--- config.mk ---
export PLATFORM = asap7
export DESIGN_NAME = qs_prog_encoder
export DESIGN_NICKNAME = d
export VERILOG_FILES = /design/src/rtl/qs_pkg.sv /design/src/rtl/qs_prog_encoder.sv
export SDC_FILE = /design/constraint.sdc
export NUM_CORES = 1
export LEC_CHECK = 0
export BUFFER_PORTS_ARGS = -buffer_cell BUFx2_ASAP7_75t_R
export CAP_MARGIN = 10
export CORE_UTILIZATION = 35
export CORNER = TC
export CTS_BUF_LIST = BUFx8_ASAP7_75t_R BUFx16f_ASAP7_75t_R
export DETAILED_ROUTE_END_ITERATION = 8
export PLACE_DENSITY_LB_ADDON = 0.05
export SLEW_MARGIN = 30
export SYNTH_ARGS = -nofsm -noshare
export SYNTH_HDL_FRONTEND = slang
export SYNTH_SLANG_ARGS = --single-unit
--- constraint.sdc ---
# times in ps, capacitances in fF
create_clock -name clk -period 280 [get_ports clk]
set_input_delay 42 -clock clk [delete_from_list [all_inputs] [get_ports clk]]
set_output_delay 42 -clock clk [all_outputs]
set_load 5 [all_outputs]
--- src/rtl/qs_pkg.sv ---
// rtl/qs_pkg.sv - instruction types, field positions, encode and decode helpers
package qs_pkg;

  typedef logic [2:0]  reg_t;
  typedef logic [2:0]  imm_t;
  typedef logic [7:0]  pc_t;
  typedef logic [15:0] inst_t;

  typedef enum logic [1:0] {
    CC_EQ = 2'd0,
    CC_NE = 2'd1,
    CC_GT = 2'd2,
    CC_LT = 2'd3
  } cc_t;

  typedef enum logic [4:0] {
    MN_NOP  = 5'd0,
    MN_J    = 5'd1,
    MN_PUSH = 5'd2,
    MN_POP  = 5'd3,
    MN_LD   = 5'd4,
    MN_ST   = 5'd5,
    MN_MOV  = 5'd6,
    MN_MOVI = 5'd7,
    MN_MOVS = 5'd8,
    MN_ADD  = 5'd9,
    MN_ADDI = 5'd10,
    MN_SUB  = 5'd11,
    MN_SUBI = 5'd12,
    MN_CALL = 5'd13,
    MN_RET  = 5'd14,
    MN_WAIT = 5'd15,
    MN_EMIT = 5'd16
  } mnemonic_t;

  localparam int OPC_LSB = 12;
  localparam int SEL_BIT = 11;
  localparam int R_LSB   = 8;
  localparam int W_BIT   = 7;
  localparam int S_LSB   = 4;
  localparam int IMM_BIT = 3;
  localparam int U_LSB   = 0;
  localparam int CC_LSB  = 8;
  localparam int A_LSB   = 0;

  localparam logic [3:0] OPC_NOP   = 4'b0000;
  localparam logic [3:0] OPC_J     = 4'b0001;
  localparam logic [3:0] OPC_STACK = 4'b0010;
  localparam logic [3:0] OPC_MEM   = 4'b0100;
  localparam logic [3:0] OPC_MOV   = 4'b0110;
  localparam logic [3:0] OPC_ARITH = 4'b0111;
  localparam logic [3:0] OPC_CALL  = 4'b1100;
  localparam logic [3:0] OPC_SYS   = 4'b1111;

  typedef struct packed {
    reg_t dst;
    reg_t src0;
    reg_t src1;
    imm_t imm;
    logic wren;
    cc_t  cc;
    pc_t  target;
  } fields_t;

  // Fields a given op does not use stay zero so decode output is canonical.
  typedef struct packed {
    mnemonic_t op;
    reg_t      dst;
    reg_t      src0;
    reg_t      src1;
    imm_t      imm;
    logic      wren;
    cc_t       cc;
    pc_t       target;
    logic      invalid_inst;
  } ucode_t;

  function automatic logic op_valid(logic [4:0] op);
    return op <= 5'd16;
  endfunction

  function automatic inst_t encode(mnemonic_t op, fields_t f);
    inst_t w;
    w = '0;
    case (op)
      MN_J: begin
        w[OPC_LSB +: 4] = OPC_J;
        w[CC_LSB +: 2]  = f.cc;
        w[A_LSB +: 8]   = f.target;
      end
      MN_PUSH: begin
        w[OPC_LSB +: 4] = OPC_STACK;
        w[U_LSB +: 3]   = f.src1;
      end
      MN_POP: begin
        w[OPC_LSB +: 4] = OPC_STACK;
        w[SEL_BIT]      = 1'b1;
        w[R_LSB +: 3]   = f.dst;
      end
      MN_LD: begin
        w[OPC_LSB +: 4] = OPC_MEM;
        w[R_LSB +: 3]   = f.dst;
        w[U_LSB +: 3]   = f.src1;
      end
      MN_ST: begin
        w[OPC_LSB +: 4] = OPC_MEM;
        w[SEL_BIT]      = 1'b1;
        w[S_LSB +: 3]   = f.src0;
        w[U_LSB +: 3]   = f.src1;
      end
      MN_MOV, MN_MOVI, MN_MOVS: begin
        w[OPC_LSB +: 4] = OPC_MOV;
        w[SEL_BIT]      = (op == MN_MOVS);
        w[IMM_BIT]      = (op == MN_MOVI);
        w[R_LSB +: 3]   = f.dst;
        w[U_LSB +: 3]   = (op == MN_MOV) ? f.src1 : f.imm;
      end
      MN_ADD, MN_ADDI, MN_SUB, MN_SUBI: begin
        w[OPC_LSB +: 4] = OPC_ARITH;
        w[SEL_BIT]      = (op == MN_SUB) || (op == MN_SUBI);
        w[R_LSB +: 3]   = f.dst;
        w[W_BIT]        = f.wren;
        w[S_LSB +: 3]   = f.src0;
        w[IMM_BIT]      = (op == MN_ADDI) || (op == MN_SUBI);
        w[U_LSB +: 3]   = w[IMM_BIT] ? f.imm : f.src1;
      end
      MN_CALL: begin
        w[OPC_LSB +: 4] = OPC_CALL;
        w[A_LSB +: 8]   = f.target;
      end
      MN_RET: begin
        w[OPC_LSB +: 4] = OPC_CALL;
        w[SEL_BIT]      = 1'b1;
      end
      MN_WAIT: w[OPC_LSB +: 4] = OPC_SYS;
      MN_EMIT: begin
        w[OPC_LSB +: 4] = OPC_SYS;
        w[SEL_BIT]      = 1'b1;
      end
      default: w = '0;
    endcase
    return w;
  endfunction

  function automatic ucode_t decode(inst_t w);
    ucode_t u;
    logic   sel;
    u   = '0;
    sel = w[SEL_BIT];
    case (w[OPC_LSB +: 4])
      OPC_NOP: u.op = MN_NOP;
      OPC_J: begin
        u.op     = MN_J;
        u.cc     = cc_t'(w[CC_LSB +: 2]);
        u.target = w[A_LSB +: 8];
      end
      OPC_STACK: begin
        u.op = sel ? MN_POP : MN_PUSH;
        if (sel) u.dst = w[R_LSB +: 3];
        else     u.src1 = w[U_LSB +: 3];
      end
      OPC_MEM: begin
        u.op   = sel ? MN_ST : MN_LD;
        u.src1 = w[U_LSB +: 3];
        if (sel) u.src0 = w[S_LSB +: 3];
        else     u.dst = w[R_LSB +: 3];
      end
      OPC_MOV: begin
        u.dst = w[R_LSB +: 3];
        if (sel)               begin u.op = MN_MOVS; u.imm = w[U_LSB +: 3]; end
        else if (w[IMM_BIT])   begin u.op = MN_MOVI; u.imm = w[U_LSB +: 3]; end
        else                   begin u.op = MN_MOV;  u.src1 = w[U_LSB +: 3]; end
      end
      OPC_ARITH: begin
        u.dst  = w[R_LSB +: 3];
        u.src0 = w[S_LSB +: 3];
        u.wren = w[W_BIT];
        if (w[IMM_BIT]) begin u.op = sel ? MN_SUBI : MN_ADDI; u.imm = w[U_LSB +: 3]; end
        else            begin u.op = sel ? MN_SUB : MN_ADD;   u.src1 = w[U_LSB +: 3]; end
      end
      OPC_CALL: begin
        u.op = sel ? MN_RET : MN_CALL;
        if (!sel) u.target = w[A_LSB +: 8];
      end
      OPC_SYS: u.op = sel ? MN_EMIT : MN_WAIT;
      default: u.invalid_inst = 1'b1;
    endcase
    return u;
  endfunction

endpackage

--- src/rtl/qs_prog_encoder.sv ---
// rtl/qs_prog_encoder.sv - streams instruction requests into encoded program-memory writes
module qs_prog_encoder
  import qs_pkg::*;
#(
  parameter logic [7:0] PC_BASE = 8'h00
) (
  input  logic        clk,
  input  logic        rst_n,
  input  logic        start,
  input  logic        req_vld,
  output logic        req_rdy,
  input  logic [4:0]  req_op,
  input  logic [2:0]  req_dst,
  input  logic [2:0]  req_src0,
  input  logic [2:0]  req_src1,
  input  logic [2:0]  req_imm,
  input  logic        req_wren,
  input  logic [1:0]  req_cc,
  input  logic [7:0]  req_target,
  input  logic        req_last,
  output logic        prog_wr_en,
  output logic [7:0]  prog_wr_addr,
  output logic [15:0] prog_wr_data,
  output logic        busy,
  output logic        done,
  output logic        error,
  output logic [8:0]  count
);

  typedef enum logic [1:0] {
    ST_IDLE = 2'd0,
    ST_LOAD = 2'd1,
    ST_DONE = 2'd2,
    ST_ERR  = 2'd3
  } state_t;

  state_t     state_q, state_d;
  pc_t        addr_q, addr_d;
  logic [8:0] n_acc_q, n_acc_d;
  logic [8:0] count_q, count_d;
  logic       wr_en_q, wr_en_d;
  pc_t        wr_addr_q, wr_addr_d;
  inst_t      wr_data_q, wr_data_d;

  fields_t    fields;
  logic       op_ok;
  logic       full;

  assign fields = '{dst: req_dst, src0: req_src0, src1: req_src1, imm: req_imm,
                    wren: req_wren, cc: cc_t'(req_cc), target: req_target};
  assign op_ok  = op_valid(req_op);
  // Acceptances are counted separately from writes so the 257th request is
  // caught even while the 256th write is still in flight.
  assign full   = n_acc_q[8];

  always_comb begin
    state_d   = state_q;
    addr_d    = addr_q;
    n_acc_d   = n_acc_q;
    count_d   = count_q;
    wr_en_d   = 1'b0;
    wr_addr_d = wr_addr_q;
    wr_data_d = wr_data_q;
    if (wr_en_q) count_d = count_q + 9'd1;
    case (state_q)
      ST_IDLE, ST_DONE, ST_ERR: begin
        if (start) begin
          state_d = ST_LOAD;
          addr_d  = PC_BASE;
          n_acc_d = '0;
          count_d = '0;
        end
      end
      ST_LOAD: begin
        if (req_vld) begin
          if (!op_ok || full) begin
            state_d = ST_ERR;
          end else begin
            wr_en_d   = 1'b1;
            wr_addr_d = addr_q;
            wr_data_d = encode(mnemonic_t'(req_op), fields);
            addr_d    = addr_q + 8'd1;
            n_acc_d   = n_acc_q + 9'd1;
            if (req_last) state_d = ST_DONE;
          end
        end
      end
      default: state_d = ST_IDLE;
    endcase
  end

  always_ff @(posedge clk) begin
    if (!rst_n) begin
      state_q   <= ST_IDLE;
      addr_q    <= '0;
      n_acc_q   <= '0;
      count_q   <= '0;
      wr_en_q   <= 1'b0;
      wr_addr_q <= '0;
      wr_data_q <= '0;
    end else begin
      state_q   <= state_d;
      addr_q    <= addr_d;
      n_acc_q   <= n_acc_d;
      count_q   <= count_d;
      wr_en_q   <= wr_en_d;
      wr_addr_q <= wr_addr_d;
      wr_data_q <= wr_data_d;
    end
  end

  assign req_rdy      = (state_q == ST_LOAD);
  assign prog_wr_en   = wr_en_q;
  assign prog_wr_addr = wr_addr_q;
  assign prog_wr_data = wr_data_q;
  assign busy         = (state_q == ST_LOAD) || wr_en_q;
  assign done         = (state_q == ST_DONE) && !wr_en_q;
  assign error        = (state_q == ST_ERR);
  assign count        = count_q;

endmodule

### Word-level counts from Yosys, hierarchy flattened

Index checks and enable logic that the tools add are counted.

* RAM bits: 0
* output and inout port bits: 38
* latch bits: 0
* input bits: 33
* memories kept: 0
* bits in read-only memories: 0
* flip-flop bits (word level): 53

* multiplexer cells: 27
* $add $sub $neg: 3
* multipliers: 0
* equal/unequal tests: 23
* div/mod/pow operators: 0
* reductions and logical operators: 24
* $lt $le $gt $ge: 1
* shift-type cells: 0
* bitwise operators: 1

Operator list (number)
* 9-bit two-way mux: 6
* 5-bit by 4-bit equality test with 1-bit output, second input constant: 8
* 4-bit one-hot mux with 7 select lines: 1
* 8-bit two-way mux: 3
* 5-bit by 3-bit equality test with 1-bit output, second input constant: 4
* 9-bit by 1-bit adder with 9-bit output, second input constant: 2
* 9-bit one-hot mux with 2 select lines: 1
* 8-bit one-hot mux with 2 select lines: 1
* 3-bit one-hot mux with 4 select lines: 1
* 3-bit AND reduction: 4
* 5-bit by 2-bit equality test with 1-bit output, second input constant: 2
* 2-bit OR reduction: 5
* 3-bit OR reduction: 3
* 9-bit OR reduction: 1
* 8-bit by 1-bit adder with 8-bit output, second input constant: 1
* 2-bit two-way mux: 4
* 2-bit one-hot mux with 2 select lines: 2
* 4-bit OR reduction: 2
* 3-bit two-way mux: 2
* 2-bit inequality test, second input constant: 3
* 1-bit one-hot mux with 3 select lines: 2
* 3-bit one-hot mux with 2 select lines: 1
* 5-bit by 1-bit equality test with 1-bit output, second input constant: 1
* 5-bit equality test, second input constant: 1
* 12 further kinds: 18

### Longest topological paths before layout

Gate-level depths: netlist (run 1).

* word-level depth: 6
* mapped depth: 7

### Worst setup path before layout (run 1)

No wires, ideal clock.

* kind: flip-flop to flip-flop
* start point: register state_q[1]
* end point: register addr_q[7]
* clock period less this slack: 266.9 ps
* stages on the path, launching flop included: 7
* slack: 13.1 ps
* buffers on the path: 1
* library setup time: 15.0 ps
* data required time: 265.0 ps
* arrival: 252.0 ps
* path through: DFFHQNx1 -> INVx1 -> OR3x1 -> BUFx2 -> OR5x1 -> XOR2x2 -> AND2x4

* word-level cells in the longest chain between the ends: 4

Ends and longest elaborated chain
* from (decl): line qs_prog_encoder.sv:37 `state_t state_q, state_d;`
* from (signal assigned): line qs_prog_encoder.sv:102 `state_q <= state_d;`
* 2-bit equality test / 2-bit zero test (equally long branches): line qs_prog_encoder.sv:65 `case (state_q)`
* 3-bit OR reduction: line qs_prog_encoder.sv:65
* 2-bit inequality test (no line)
* 3-bit AND reduction (no line)
* to (signal assigned): line qs_prog_encoder.sv:103 `addr_q <= addr_d;`
* to (decl): line qs_prog_encoder.sv:38 `pc_t addr_q, addr_d;`

Several ways; a longest one is shown, not always the timed one.
A chain may end at the register's enable or synchronous reset.

### Final worst setup path (run 1)

* start point: register count_q[1] (netlist: count[1])
* end point: register count_q[8] (netlist: count[8])

* word-level cells in the longest chain between the ends: 4

Ends and longest elaborated chain
* from (decl): line qs_prog_encoder.sv:40 `logic [8:0] count_q, count_d;`
* from (signal assigned): line qs_prog_encoder.sv:105 `count_q <= count_d;`
* 9-bit by 1-bit adder with 9-bit output *: line qs_prog_encoder.sv:64 `if (wr_en_q) count_d = count_q + 9'd1;`
* 9-bit two-way mux *: line qs_prog_encoder.sv:64
* 9-bit two-way mux: line qs_prog_encoder.sv:67 `if (start) begin`
* 9-bit two-way mux *: line qs_prog_encoder.sv:65

Mark *: on every way between the ends. The rest lies on a longest branch, timed or not.

==> impl_metrics.xml, run 1 <==
<?xml version="1.0" encoding="UTF-8"?>
<metrics>
  <group name="status">
    <metric name="run_status" unit="">completed</metric>
  </group>
  <group name="floorplanning">
    <metric name="die_height" unit="microns">12.8</metric>
    <metric name="start_util" unit="">0.362</metric>
    <metric name="core-area" unit="sq um">113</metric>
    <metric name="floorplan.rows" unit="">39</metric>
    <metric name="chipWidth" unit="microns">12.8</metric>
    <metric name="pin_count" unit="">71</metric>
    <metric name="floorplan.die_area" unit="sq um">164</metric>
  </group>
  <group name="clock_network">
    <metric name="cts_tree" unit="">done</metric>
    <metric name="insertion_delay" unit="ps">50</metric>
    <metric name="cts.hold.buffers_added" unit="">0</metric>
    <metric name="cts_made_buffers" unit="">5</metric>
    <metric name="h-tree-depth" unit="">2</metric>
    <metric name="cts_setup_buffers" unit="">0</metric>
    <metric name="clockRootBuffer" unit="">BUFx8_ASAP7_75t_R</metric>
    <metric name="numClockSinks" unit="">53</metric>
    <metric name="cts_resized" unit="">0</metric>
    <metric name="clk_pin_slew" unit="ps">19</metric>
    <metric name="cts.path.max_buffers" unit="">2</metric>
  </group>
  <group name="yosys">
    <metric name="synth_seq_cells" unit="">53</metric>
    <metric name="ys_top_cells_by_area" unit="">DFFHQNx1_ASAP7_75t_R 38%, OA211x2_ASAP7_75t_R 7.4%, AND3x1_ASAP7_75t_R 6.6%</metric>
    <metric name="synth_sequential_area_ratio" unit="">0.378</metric>
    <metric name="postSynthCellCount" unit="">333</metric>
    <metric name="synth.net_count" unit="">366</metric>
    <metric name="postSynth.asyncResetShare" unit="">0</metric>
    <metric name="main_flop_type_after_synthesis" unit="">DFFHQNx1_ASAP7_75t_R</metric>
    <metric name="synth_top_cell_area_share" unit="">0.378</metric>
    <metric name="synthDistinctLibCells" unit="">29</metric>
    <metric name="syn-mean-instance-area" unit="sq um">0.123</metric>
    <metric name="synth_largest_area_cell" unit="">DFFHQNx1_ASAP7_75t_R</metric>
    <metric name="yosysWarnings" unit="">1</metric>
    <metric name="mappedNetlistArea" unit="sq um">40.9</metric>
  </group>
  <group name="sta">
    <metric name="finalMaxSlewViolations" unit="">0</metric>
    <metric name="min_period_over_period" unit="">0.928</metric>
    <metric name="max-slew-margin-rel" unit="">0.703</metric>
    <metric name="hold-worst-slack" unit="ps">25.3</metric>
    <metric name="setup_slack" unit="ps">20.2</metric>
    <metric name="max_freq" unit="MHz">3850</metric>
    <metric name="min_period" unit="ps">260</metric>
    <metric name="clock-skew-final" unit="ps">2.73</metric>
    <metric name="tightest_slew" unit="ps">95.1</metric>
    <metric name="setup-violations-final" unit="">0</metric>
    <metric name="setup_repair_after_global_routing_missed_its_margin" unit="">false</metric>
    <metric name="hold_viol_final" unit="">0</metric>
    <metric name="totalNegativeSetupSlack" unit="ps">0</metric>
  </group>
  <group name="routing">
    <metric name="avgViaCountPerCell" unit="">6.57</metric>
    <metric name="routed_wirelength" unit="microns">900</metric>
    <metric name="route.detailed.drc" unit="">0</metric>
    <metric name="antenna_left" unit="">0</metric>
    <metric name="routed_wirelength_normalized_by_instance_count" unit="microns">1.81</metric>
    <metric name="via_count" unit="">3264</metric>
    <metric name="detailroute.wirelength.m3" unit="microns">386</metric>
    <metric name="m4RoutedLength" unit="microns">53</metric>
    <metric name="drt_iter0_drc" unit="">80</metric>
    <metric name="wl_m2" unit="microns">414</metric>
    <metric name="dr.pass1.iters" unit="">3</metric>
  </group>
  <group name="placed_design">
    <metric name="gp_routability_congestion" unit="">0.535</metric>
    <metric name="number_of_input_and_output_port_buffers_inserted" unit="">70</metric>
    <metric name="dp_hpwl" unit="microns">685</metric>
    <metric name="detailed_place.area" unit="sq um">49.2</metric>
    <metric name="pre_cts_worst_setup_slack" unit="ps">15.7</metric>
    <metric name="numPlacedInstances" unit="">489</metric>
  </group>
  <group name="global_routing">
    <metric name="grt_util_all_layers" unit="">0.0690</metric>
    <metric name="grt_first_pass_wirelength" unit="microns">1460</metric>
    <metric name="grt_remaining_overflow" unit="">0</metric>
    <metric name="grt_start_max_net_pins" unit="">39</metric>
    <metric name="number_of_global_route_vias_before_repair" unit="">3167</metric>
  </group>
  <group name="critical_path">
    <metric name="crit_path_max_incr_delay" unit="ps">61</metric>
    <metric name="cp_cell_sequence" unit="">OR5x1 -&gt; OR3x1 -&gt; OR3x1 -&gt; XNOR2x2 -&gt; AND2x2</metric>
    <metric name="critPathSlowestCell" unit="">OR5x1_ASAP7_75t_R</metric>
    <metric name="worst_ep_required_time" unit="ps">319</metric>
    <metric name="timing.critical_path.to_type" unit="">register</metric>
    <metric name="critical_path_peak_fanout" unit="">4</metric>
    <metric name="critPathTopFamily" unit="">simple AND/OR/NAND/NOR gates</metric>
    <metric name="worst_ep_arrival_time" unit="ps">299</metric>
    <metric name="worst_path_most_repeated_cell" unit="">OR3x1_ASAP7_75t_R</metric>
    <metric name="worst-path-buf-inv" unit="">0</metric>
    <metric name="worst_setup_path_start_kind" unit="">register</metric>
    <metric name="path_class" unit="">reg2reg</metric>
  </group>
  <group name="hold_path">
    <metric name="min-delay-path-class" unit="">in2reg</metric>
  </group>
  <group name="finish">
    <metric name="ratio_of_cells_with_drive_above_1_in_the_final_layout" unit="">0.406</metric>
    <metric name="ff_latch_area" unit="sq um">15.5</metric>
    <metric name="final_core_density" unit="">0.447</metric>
    <metric name="syn_to_final_growth" unit="%">23.6</metric>
    <metric name="final-instance-count-excl-fill" unit="">497</metric>
    <metric name="number_of_inserted_filler_cells_in_the_final_layout" unit="">643</metric>
    <metric name="num-nets-final" unit="">451</metric>
    <metric name="multi_input_area" unit="sq um">21.7</metric>
    <metric name="layout.cell_area.non_filler" unit="sq um">50.5</metric>
    <metric name="antenna_diode_count" unit="">0</metric>
  </group>
  <group name="power_and_ir_drop">
    <metric name="vdd.ir_drop.worst" unit="uV">5120</metric>
    <metric name="power.static_leakage" unit="nW">48.0</metric>
    <metric name="pwr_density_cell" unit="nW/um^2">9550</metric>
    <metric name="fin_total_pwr" unit="mW">0.483</metric>
  </group>
  <group name="run">
    <metric name="max_cap_violations" unit="">0</metric>
  </group>
</metrics>
## layout make-up
cell class	count	area share
inverter	52	0.0450
sequential	53	0.306
tap	78	0.0450
clock buffer	6	0.0237
multi-input combinational	210	0.429
clock inverter	2	0.00231
timing repair buffer	96	0.149
## flip-flops by register name, indices dropped and copies added (netlist names)
name / count
addr_q: 8
prog_wr_addr: 8
prog_wr_data: 16
n_acc_q: 9
state_q: 2
count: 9
prog_wr_en: 1
## cell usage after synthesis (all sizes together), types with 8 or more instances
library cell	instances
DFFHQN	53
INV	52
AND3	31
OA211	26
OR3	22
OA21	21
BUF	18
NAND2	16
NOR2	15
AO21	14
OAI21	10
AND4	8
AO221	8
## worst reg2reg max path: stages (launching register included)
cell and delay [ps]:
DFFHQNx1_ASAP7_75t_R 59, OR5x1_ASAP7_75t_R 61, OR3x1_ASAP7_75t_R 44, OR3x1_ASAP7_75t_R 37
XNOR2x2_ASAP7_75t_R 30, AND2x2_ASAP7_75t_R 18
## per-layer routing
| layer | track usage | up-vias | share of wire |
|---|---|---|---|
| M1 | - | 1330 | - |
| M2 | 0.170 | 1748 | 0.46 |
| M3 | 0.119 | 135 | 0.43 |
| M4 | 0.0223 | 51 | 0.059 |
| M5 | 0.0286 | 0 | 0.050 |
| M6 | 0 | 0 | 0 |
| M7 | 0 | - | 0 |
## final timing paths
path / cells past startpoint / endpoint / slack [ps] / from
max: 5 / count[8]$_SDFF_PN0_ / 20 / count[1]$_SDFF_PN0_
min: 3 / count[0]$_SDFF_PN0_ / 25 / start
max reg2reg: 5 / count[8]$_SDFF_PN0_ / 20 / count[1]$_SDFF_PN0_
min reg2reg: 1 / n_acc_q[3]$_SDFFE_PN0P_ / 54 / n_acc_q[3]$_SDFFE_PN0P_
## layout by cell type, fill, tap and decap left out, types with 4 or more instances in the layout
| cell | n |
|---|---|
| AND2x2_ASAP7_75t_R | 4 |
| AND3x1_ASAP7_75t_R | 31 |
| AND4x1_ASAP7_75t_R | 8 |
| AO21x1_ASAP7_75t_R | 14 |
| AO221x1_ASAP7_75t_R | 8 |
| AOI21x1_ASAP7_75t_R | 7 |
| BUFx2_ASAP7_75t_R | 70 |
| BUFx3_ASAP7_75t_R | 23 |
| BUFx8_ASAP7_75t_R | 5 |
| DFFHQNx1_ASAP7_75t_R | 53 |
| INVx1_ASAP7_75t_R | 52 |
| NAND2x1_ASAP7_75t_R | 15 |
| NOR2x1_ASAP7_75t_R | 15 |
| OA211x2_ASAP7_75t_R | 26 |
| OA21x2_ASAP7_75t_R | 21 |
| OAI21x1_ASAP7_75t_R | 10 |
| OR2x2_ASAP7_75t_R | 7 |
| OR3x1_ASAP7_75t_R | 22 |
## cell families after synthesis
logic type | Yosys count | share of synthesized area
and+or+nand+nor | 113 | 0.256
buffers and inverters | 70 | 0.0923
DFF | 53 | 0.378
xor gates and xnor gates | 4 | 0.0157
AOI/OAI and AO/OA | 93 | 0.259
## report_power, final
part           switching, mW  internal, mW  total (mW)
clock network         0.0773        0.0872       0.165
logic                 0.0487        0.0362      0.0850
registers            0.00202         0.231       0.233
total                  0.128         0.355       0.483
Power figures use the tool's default switching activity.
==> run 2, diff against run 1 <==
--- a/config.mk
+++ b/config.mk
@@ -7,7 +7,7 @@
 export LEC_CHECK = 0
 export BUFFER_PORTS_ARGS = -buffer_cell BUFx2_ASAP7_75t_R
 export CAP_MARGIN = 10
-export CORE_UTILIZATION = 35
+export CORE_UTILIZATION = 45
 export CORNER = TC
 export CTS_BUF_LIST = BUFx8_ASAP7_75t_R BUFx16f_ASAP7_75t_R
 export DETAILED_ROUTE_END_ITERATION = 8
==> run 2 against run 1 <==
Effect of this change: register-to-register slack is essentially flat; combinational power is 1% lower; clock skew increased by 0.57 ps; via count about the same; sequential power about the same; wire length fell by 7.8%; critical path depth did not move; sequential share of layout area increased by 0.18 points.
==> impl_metrics.xml, run 2 (synthesis results as in run 1) <==
<?xml version="1.0" encoding="UTF-8"?>
<metrics>
  <group name="status">
    <metric name="run_status" unit="">completed</metric>
  </group>
  <group name="critical_path">
    <metric name="rr_endpoint" unit="">addr_q[7]$_SDFFE_PN0P_</metric>
    <metric name="crit-reg2reg-launch" unit="">state_q[1]$_SDFFE_PN0P_</metric>
    <metric name="setup.reg_to_reg.worst_slack" unit="ps">19</metric>
    <metric name="worst_ep_arrival_time" unit="ps">299</metric>
    <metric name="critical_path_peak_fanout" unit="">6</metric>
    <metric name="worst_ep_required_time" unit="ps">318</metric>
    <metric name="path_class" unit="">reg2reg</metric>
    <metric name="r2r.worst_path.cells" unit="">5</metric>
    <metric name="timing.critical_path.to_type" unit="">register</metric>
    <metric name="worst_setup_path_start_kind" unit="">register</metric>
  </group>
  <group name="clock_network">
    <metric name="numClockSinks" unit="">53</metric>
    <metric name="cts_made_buffers" unit="">5</metric>
    <metric name="cts_resized" unit="">0</metric>
    <metric name="cts.hold.buffers_added" unit="">0</metric>
    <metric name="h-tree-depth" unit="">2</metric>
    <metric name="clk_pin_slew" unit="ps">19</metric>
    <metric name="cts_tree" unit="">done</metric>
    <metric name="cts_setup_buffers" unit="">0</metric>
    <metric name="cts.path.max_buffers" unit="">2</metric>
    <metric name="insertion_delay" unit="ps">50</metric>
    <metric name="clockRootBuffer" unit="">BUFx8_ASAP7_75t_R</metric>
  </group>
  <group name="power_and_ir_drop">
    <metric name="sw_frac_of_total" unit="">0.252</metric>
    <metric name="power.static_leakage" unit="nW">47.8</metric>
    <metric name="vdd.ir_drop.worst" unit="uV">2510</metric>
    <metric name="pwr_density_cell" unit="nW/um^2">9700</metric>
    <metric name="p_seq_frac" unit="">0.479</metric>
    <metric name="share_clk_of_total_power" unit="">0.348</metric>
    <metric name="total_switching_power" unit="mW">0.123</metric>
    <metric name="share_comb_of_total_power" unit="">0.172</metric>
    <metric name="cellInternalPower" unit="mW">0.365</metric>
  </group>
  <group name="floorplanning">
    <metric name="pin_count" unit="">71</metric>
    <metric name="floorplan.rows" unit="">35</metric>
    <metric name="floorplan.die_area" unit="sq um">133</metric>
    <metric name="die_height" unit="microns">11.5</metric>
    <metric name="start_util" unit="">0.456</metric>
    <metric name="core-area" unit="sq um">89.8</metric>
    <metric name="chipWidth" unit="microns">11.5</metric>
  </group>
  <group name="routing">
    <metric name="antenna_left" unit="">0</metric>
    <metric name="routed_wirelength" unit="microns">830</metric>
    <metric name="dr.pass1.iters" unit="">4</metric>
    <metric name="via_count" unit="">3261</metric>
    <metric name="avgViaCountPerCell" unit="">6.68</metric>
    <metric name="drt_iter0_drc" unit="">50</metric>
    <metric name="route.detailed.drc" unit="">0</metric>
    <metric name="routed_wirelength_normalized_by_instance_count" unit="microns">1.70</metric>
  </group>
  <group name="finish">
    <metric name="multi_input_area" unit="sq um">21.7</metric>
    <metric name="layout.cells.most_common_list" unit="">70 x BUFx2_ASAP7_75t_R, 53 x DFFHQNx1_ASAP7_75t_R, 52 x INVx1_ASAP7_75t_R</metric>
    <metric name="antenna_diode_count" unit="">0</metric>
    <metric name="layout_commonest_cell" unit="">BUFx2_ASAP7_75t_R</metric>
    <metric name="ff_latch_area" unit="sq um">15.5</metric>
    <metric name="number_of_inserted_filler_cells_in_the_final_layout" unit="">537</metric>
    <metric name="ratio_of_cells_with_drive_above_1_in_the_final_layout" unit="">0.404</metric>
    <metric name="final_core_density" unit="">0.560</metric>
    <metric name="flip_flop_count_of_the_largest_register_after_layout" unit="">16</metric>
    <metric name="num-nets-final" unit="">451</metric>
    <metric name="syn_to_final_growth" unit="%">22.8</metric>
  </group>
  <group name="global_routing">
    <metric name="grt_first_pass_wirelength" unit="microns">1350</metric>
    <metric name="grt_util_all_layers" unit="">0.0757</metric>
    <metric name="grt_start_max_net_pins" unit="">39</metric>
    <metric name="grt_remaining_overflow" unit="">0</metric>
    <metric name="number_of_global_route_vias_before_repair" unit="">3077</metric>
  </group>
  <group name="hold_path">
    <metric name="min-delay-path-class" unit="">in2reg</metric>
    <metric name="hp-start" unit="">start</metric>
    <metric name="timing.hold.worst_endpoint" unit="">state_q[1]$_SDFFE_PN0P_</metric>
    <metric name="hold_depth" unit="">3</metric>
  </group>
  <group name="sta">
    <metric name="max-slew-margin-rel" unit="">0.735</metric>
    <metric name="setup-violations-final" unit="">0</metric>
    <metric name="setup_repair_after_global_routing_missed_its_margin" unit="">false</metric>
    <metric name="hold_viol_final" unit="">0</metric>
    <metric name="min_period" unit="ps">261</metric>
    <metric name="clock-skew-final" unit="ps">3.29</metric>
    <metric name="max_freq" unit="MHz">3830</metric>
    <metric name="totalNegativeSetupSlack" unit="ps">0</metric>
    <metric name="setup_slack" unit="ps">18.9</metric>
    <metric name="tightest_slew" unit="ps">84.7</metric>
    <metric name="finalMaxSlewViolations" unit="">0</metric>
    <metric name="min_period_over_period" unit="">0.932</metric>
  </group>
  <group name="run">
    <metric name="max_cap_violations" unit="">0</metric>
  </group>
  <group name="placed_design">
    <metric name="number_of_input_and_output_port_buffers_inserted" unit="">70</metric>
    <metric name="gp_routability_congestion" unit="">0.518</metric>
    <metric name="dp_hpwl" unit="microns">626</metric>
    <metric name="pre_cts_worst_setup_slack" unit="ps">13.7</metric>
  </group>
</metrics>
-- run 2: changes by cell type in the layout (fill, tap and decap cells not counted) --
| cell | previous run | this run |
|---|---|---|
| BUFx6f_ASAP7_75t_R | 3 | 1 |
| BUFx8_ASAP7_75t_R | 5 | 6 |
| INVx2_ASAP7_75t_R | 2 | 0 |
| BUFx3_ASAP7_75t_R | 23 | 25 |
-- run 2: power by group through the flow --
stage | clock (mW) | sequential, mW | combinational [mW]
floorplan | 0 | 0.243 | 0.0596
global placement | 0 | 0.242 | 0.0842
detailed placement | 0 | 0.242 | 0.0842
CTS | 0.172 | 0.234 | 0.0844
global route | 0.178 | 0.234 | 0.0884
finish | 0.170 | 0.234 | 0.0841
-- run 2: how the worst max path moves through the flow --
stage / startpoint / endpoint / slack [ps] / cells after the start
global route: state_q[0]$_SDFFE_PN0P_ / prog_wr_data[11]$_SDFFE_PN0P_ / 12 / 6
detailed placement: req_op[1] / addr_q[7]$_SDFFE_PN0P_ / 14 / 6
global placement: req_op[1] / addr_q[7]$_SDFFE_PN0P_ / 15 / 6
CTS: state_q[1]$_SDFFE_PN0P_ / addr_q[7]$_SDFFE_PN0P_ / 21 / 5
finish: state_q[1]$_SDFFE_PN0P_ / addr_q[7]$_SDFFE_PN0P_ / 19 / 5
floorplan: state_q[1]$_SDFFE_PN0P_ / addr_q[7]$_SDFFE_PN0P_ / 13 / 6
-- run 2: stage by stage --
step	power [mW]	hold WS, ps	std cells	instance area [sq um]
after CTS	0.491	26.3	488	50.3
after global placement	0.327	52.5	481	48.9
after global routing	0.500	27.3	488	50.3
after detailed placement	0.327	53.9	481	48.9
after floorplan	0.303	51.2	333	40.9
final	0.488	26.1	488	50.3
-- run 2: area by class of cell --
class	count	area share
multi-input cells	210	0.431
clock buffers	7	0.0273
repair buffers	96	0.148
inverters	52	0.0453
well taps	70	0.0406
flip-flops and latches	53	0.308
-- run 2: critical path, cell delays in order, from the launching register on --
cell and delay (ps):
DFFHQNx1_ASAP7_75t_R 68, INVx1_ASAP7_75t_R 24, OR3x1_ASAP7_75t_R 48, OR5x1_ASAP7_75t_R 54, XOR2x2_ASAP7_75t_R 36, AND2x4_ASAP7_75t_R 18
-- run 2: per-layer routing --
layer	GRT usage	share of wire	vias up	routed length [microns]
M1	-	-	1329	-
M2	0.177	0.42	1711	350
M3	0.138	0.45	174	373
M4	0.0275	0.077	47	64
M5	0.0300	0.049	0	41
M6	0	0	0	0
M7	0	0	-	0
==> run 3, diff against run 2 <==
--- a/config.mk
+++ b/config.mk
@@ -12,6 +12,7 @@
 export CTS_BUF_LIST = BUFx8_ASAP7_75t_R BUFx16f_ASAP7_75t_R
 export DETAILED_ROUTE_END_ITERATION = 8
 export PLACE_DENSITY_LB_ADDON = 0.05
+export REMOVE_ABC_BUFFERS = 1
 export SLEW_MARGIN = 30
 export SYNTH_ARGS = -nofsm -noshare
 export SYNTH_HDL_FRONTEND = slang
==> run 3 against run 2 <==
Effect of this change: global-route usage fell by 0.13 points; sequential share of layout area rose by 0.25 points; count of clock-buffer cells in the layout fell by 2; combinational power fell by 0.6%; non-clock buffer count fell by 2; flip-flop and latch count did not move; worst setup slack got worse by 4.2 ps; sequential power barely moved; first-iteration DRC count rose by 62%; clock skew barely moved; worst hold slack got worse by 0.34 ps; design area fell by 0.81%.
==> impl_metrics.xml, run 3 (synthesis results as in run 1) <==
<?xml version="1.0" encoding="UTF-8"?>
<metrics>
  <group name="critical_path">
    <metric name="timing.critical_path.to_type" unit="">register</metric>
    <metric name="rr_endpoint" unit="">n_acc_q[7]$_SDFFE_PN0P_</metric>
    <metric name="crit-reg2reg-launch" unit="">state_q[1]$_SDFFE_PN0P_</metric>
    <metric name="path_class" unit="">reg2reg</metric>
    <metric name="worst_ep_required_time" unit="ps">327</metric>
    <metric name="worst_setup_path_start_kind" unit="">register</metric>
    <metric name="setup.worst_path.end" unit="">n_acc_q[7]$_SDFFE_PN0P_</metric>
    <metric name="r2r.worst_path.cells" unit="">7</metric>
    <metric name="cp-startpoint" unit="">state_q[1]$_SDFFE_PN0P_</metric>
    <metric name="critical_path_peak_fanout" unit="">7</metric>
    <metric name="setup.reg_to_reg.worst_slack" unit="ps">15</metric>
    <metric name="worst_ep_arrival_time" unit="ps">312</metric>
  </group>
  <group name="clock_network">
    <metric name="cts.path.max_buffers" unit="">2</metric>
    <metric name="cts.hold.buffers_added" unit="">0</metric>
    <metric name="cts_tree" unit="">done</metric>
    <metric name="clockRootBuffer" unit="">BUFx8_ASAP7_75t_R</metric>
    <metric name="cts_made_buffers" unit="">5</metric>
    <metric name="insertion_delay" unit="ps">50</metric>
    <metric name="cts_setup_buffers" unit="">0</metric>
    <metric name="cts_resized" unit="">0</metric>
    <metric name="h-tree-depth" unit="">2</metric>
    <metric name="numClockSinks" unit="">53</metric>
    <metric name="clk_pin_slew" unit="ps">20</metric>
  </group>
  <group name="routing">
    <metric name="routed_wirelength" unit="microns">811</metric>
    <metric name="dr.pass1.iters" unit="">2</metric>
    <metric name="avgViaCountPerCell" unit="">6.49</metric>
    <metric name="route.detailed.drc" unit="">0</metric>
    <metric name="antenna_left" unit="">0</metric>
    <metric name="drt_iter0_drc" unit="">81</metric>
    <metric name="via_count" unit="">3163</metric>
    <metric name="routed_wirelength_normalized_by_instance_count" unit="microns">1.67</metric>
  </group>
  <group name="global_routing">
    <metric name="use_m4" unit="">0.0239</metric>
    <metric name="gr-max-usage-layer" unit="">M2</metric>
    <metric name="global_route.usage.m2" unit="">0.175</metric>
    <metric name="gr-usage-m3" unit="">0.141</metric>
    <metric name="grt_util_all_layers" unit="">0.0744</metric>
    <metric name="grt_start_max_net_pins" unit="">27</metric>
    <metric name="grt_remaining_overflow" unit="">0</metric>
    <metric name="number_of_global_route_vias_before_repair" unit="">3023</metric>
    <metric name="grt_first_pass_wirelength" unit="microns">1320</metric>
  </group>
  <group name="status">
    <metric name="run_status" unit="">completed</metric>
  </group>
  <group name="sta">
    <metric name="setup_repair_after_global_routing_missed_its_margin" unit="">false</metric>
    <metric name="min_period" unit="ps">265</metric>
    <metric name="min_period_over_period" unit="">0.947</metric>
    <metric name="setup-violations-final" unit="">0</metric>
    <metric name="clock-skew-final" unit="ps">3.30</metric>
    <metric name="totalNegativeSetupSlack" unit="ps">0</metric>
    <metric name="finalMaxSlewViolations" unit="">0</metric>
    <metric name="max-slew-margin-rel" unit="">0.666</metric>
    <metric name="max_freq" unit="MHz">3770</metric>
    <metric name="hold_viol_final" unit="">0</metric>
    <metric name="tightest_slew" unit="ps">107</metric>
  </group>
  <group name="placed_design">
    <metric name="gp_routability_congestion" unit="">0.523</metric>
    <metric name="number_of_input_and_output_port_buffers_inserted" unit="">70</metric>
    <metric name="numPlacedInstances" unit="">479</metric>
    <metric name="dp_hpwl" unit="microns">627</metric>
  </group>
  <group name="floorplanning">
    <metric name="floorplan.die_area" unit="sq um">133</metric>
    <metric name="die_height" unit="microns">11.5</metric>
    <metric name="floorplan.rows" unit="">35</metric>
    <metric name="chipWidth" unit="microns">11.5</metric>
    <metric name="start_util" unit="">0.456</metric>
    <metric name="pin_count" unit="">71</metric>
    <metric name="core-area" unit="sq um">89.8</metric>
  </group>
  <group name="power_and_ir_drop">
    <metric name="pwr_density_cell" unit="nW/um^2">9270</metric>
    <metric name="vdd.ir_drop.worst" unit="uV">3520</metric>
    <metric name="power.static_leakage" unit="nW">47.0</metric>
  </group>
  <group name="finish">
    <metric name="antenna_diode_count" unit="">0</metric>
    <metric name="ratio_of_cells_with_drive_above_1_in_the_final_layout" unit="">0.403</metric>
    <metric name="syn_to_final_growth" unit="%">21.8</metric>
    <metric name="flip_flop_count_of_the_largest_register_after_layout" unit="">16</metric>
    <metric name="num-nets-final" unit="">449</metric>
    <metric name="layout_commonest_cell" unit="">BUFx2_ASAP7_75t_R</metric>
    <metric name="layout.cells.most_common_list" unit="">70 x BUFx2_ASAP7_75t_R, 53 x DFFHQNx1_ASAP7_75t_R, 52 x INVx1_ASAP7_75t_R</metric>
    <metric name="final-instance-count-excl-fill" unit="">487</metric>
  </group>
  <group name="hold_path">
    <metric name="min-delay-path-class" unit="">in2reg</metric>
  </group>
  <group name="run">
    <metric name="max_cap_violations" unit="">0</metric>
  </group>
</metrics>
==> run 3: cell count changes in the layout (fill, tap and decap cells not counted), sizes merged <==
cell / change
BUF: -4
INV: +3
==> run 3: routing by layer <==
layer | routed length (microns) | share of wire | vias up
M1 | - | - | 1326
M2 | 354 | 0.44 | 1633
M3 | 369 | 0.45 | 153
M4 | 45 | 0.055 | 51
M5 | 42 | 0.052 | 0
M6 | 0 | 0 | 0
M7 | 0 | 0 | -
==> run 3: worst min-delay path by stage <==
stage,from,to,depth (start not counted)
final,start,state_q[1]$_SDFFE_PN0P_,3
after global routing,start,state_q[1]$_SDFFE_PN0P_,3
after CTS,start,state_q[1]$_SDFFE_PN0P_,3
after detailed placement,n_acc_q[3]$_SDFFE_PN0P_,n_acc_q[3]$_SDFFE_PN0P_,1
after global placement,n_acc_q[3]$_SDFFE_PN0P_,n_acc_q[3]$_SDFFE_PN0P_,1
after floorplan,rst_n,count[0]$_SDFF_PN0_,1
==> run 3: power by group <==
group          switching (mW)  internal [mW]  total (mW)  leakage (nW)
clock                  0.0783         0.0668       0.145          1.50
combinational          0.0482         0.0353      0.0836          33.9
sequential            0.00215          0.231       0.233          11.7
==> run 3: cell type report <==
cell class	instances	area, sq um
clock buffer	5	0.875
clock inverter	3	0.262
fill	501	40.0
inverter	52	2.27
multi-input combinational	210	21.7
sequential	53	15.5
tap	70	2.04
timing repair buffer	94	7.26
==> run 3: critical path, stage by stage, from the launching register on <==
cell and delay, ps:
DFFHQNx1_ASAP7_75t_R 69, INVx1_ASAP7_75t_R 23, OR3x1_ASAP7_75t_R 49, BUFx3_ASAP7_75t_R 31, OAI21x1_ASAP7_75t_R 15, BUFx3_ASAP7_75t_R 33, AOI21x1_ASAP7_75t_R 14, OA21x2_ASAP7_75t_R 25
==> run 3: metrics by stage <==
stage	total power [mW]	util	instance area (sq um)	hold slack [ps]	worst slack [ps]
3_5_place_dp	0.326	0.542	48.7	53.6	13.8
4_1_cts	0.466	0.555	49.8	25.2	13.7
3_3_place_gp	0.326	0.542	48.7	53.7	15.9
6_report	0.462	0.555	49.8	25.8	14.8
5_1_grt	0.475	0.555	49.8	25.6	2.96
2_1_floorplan	0.294	-	39.4	43.9	10.2
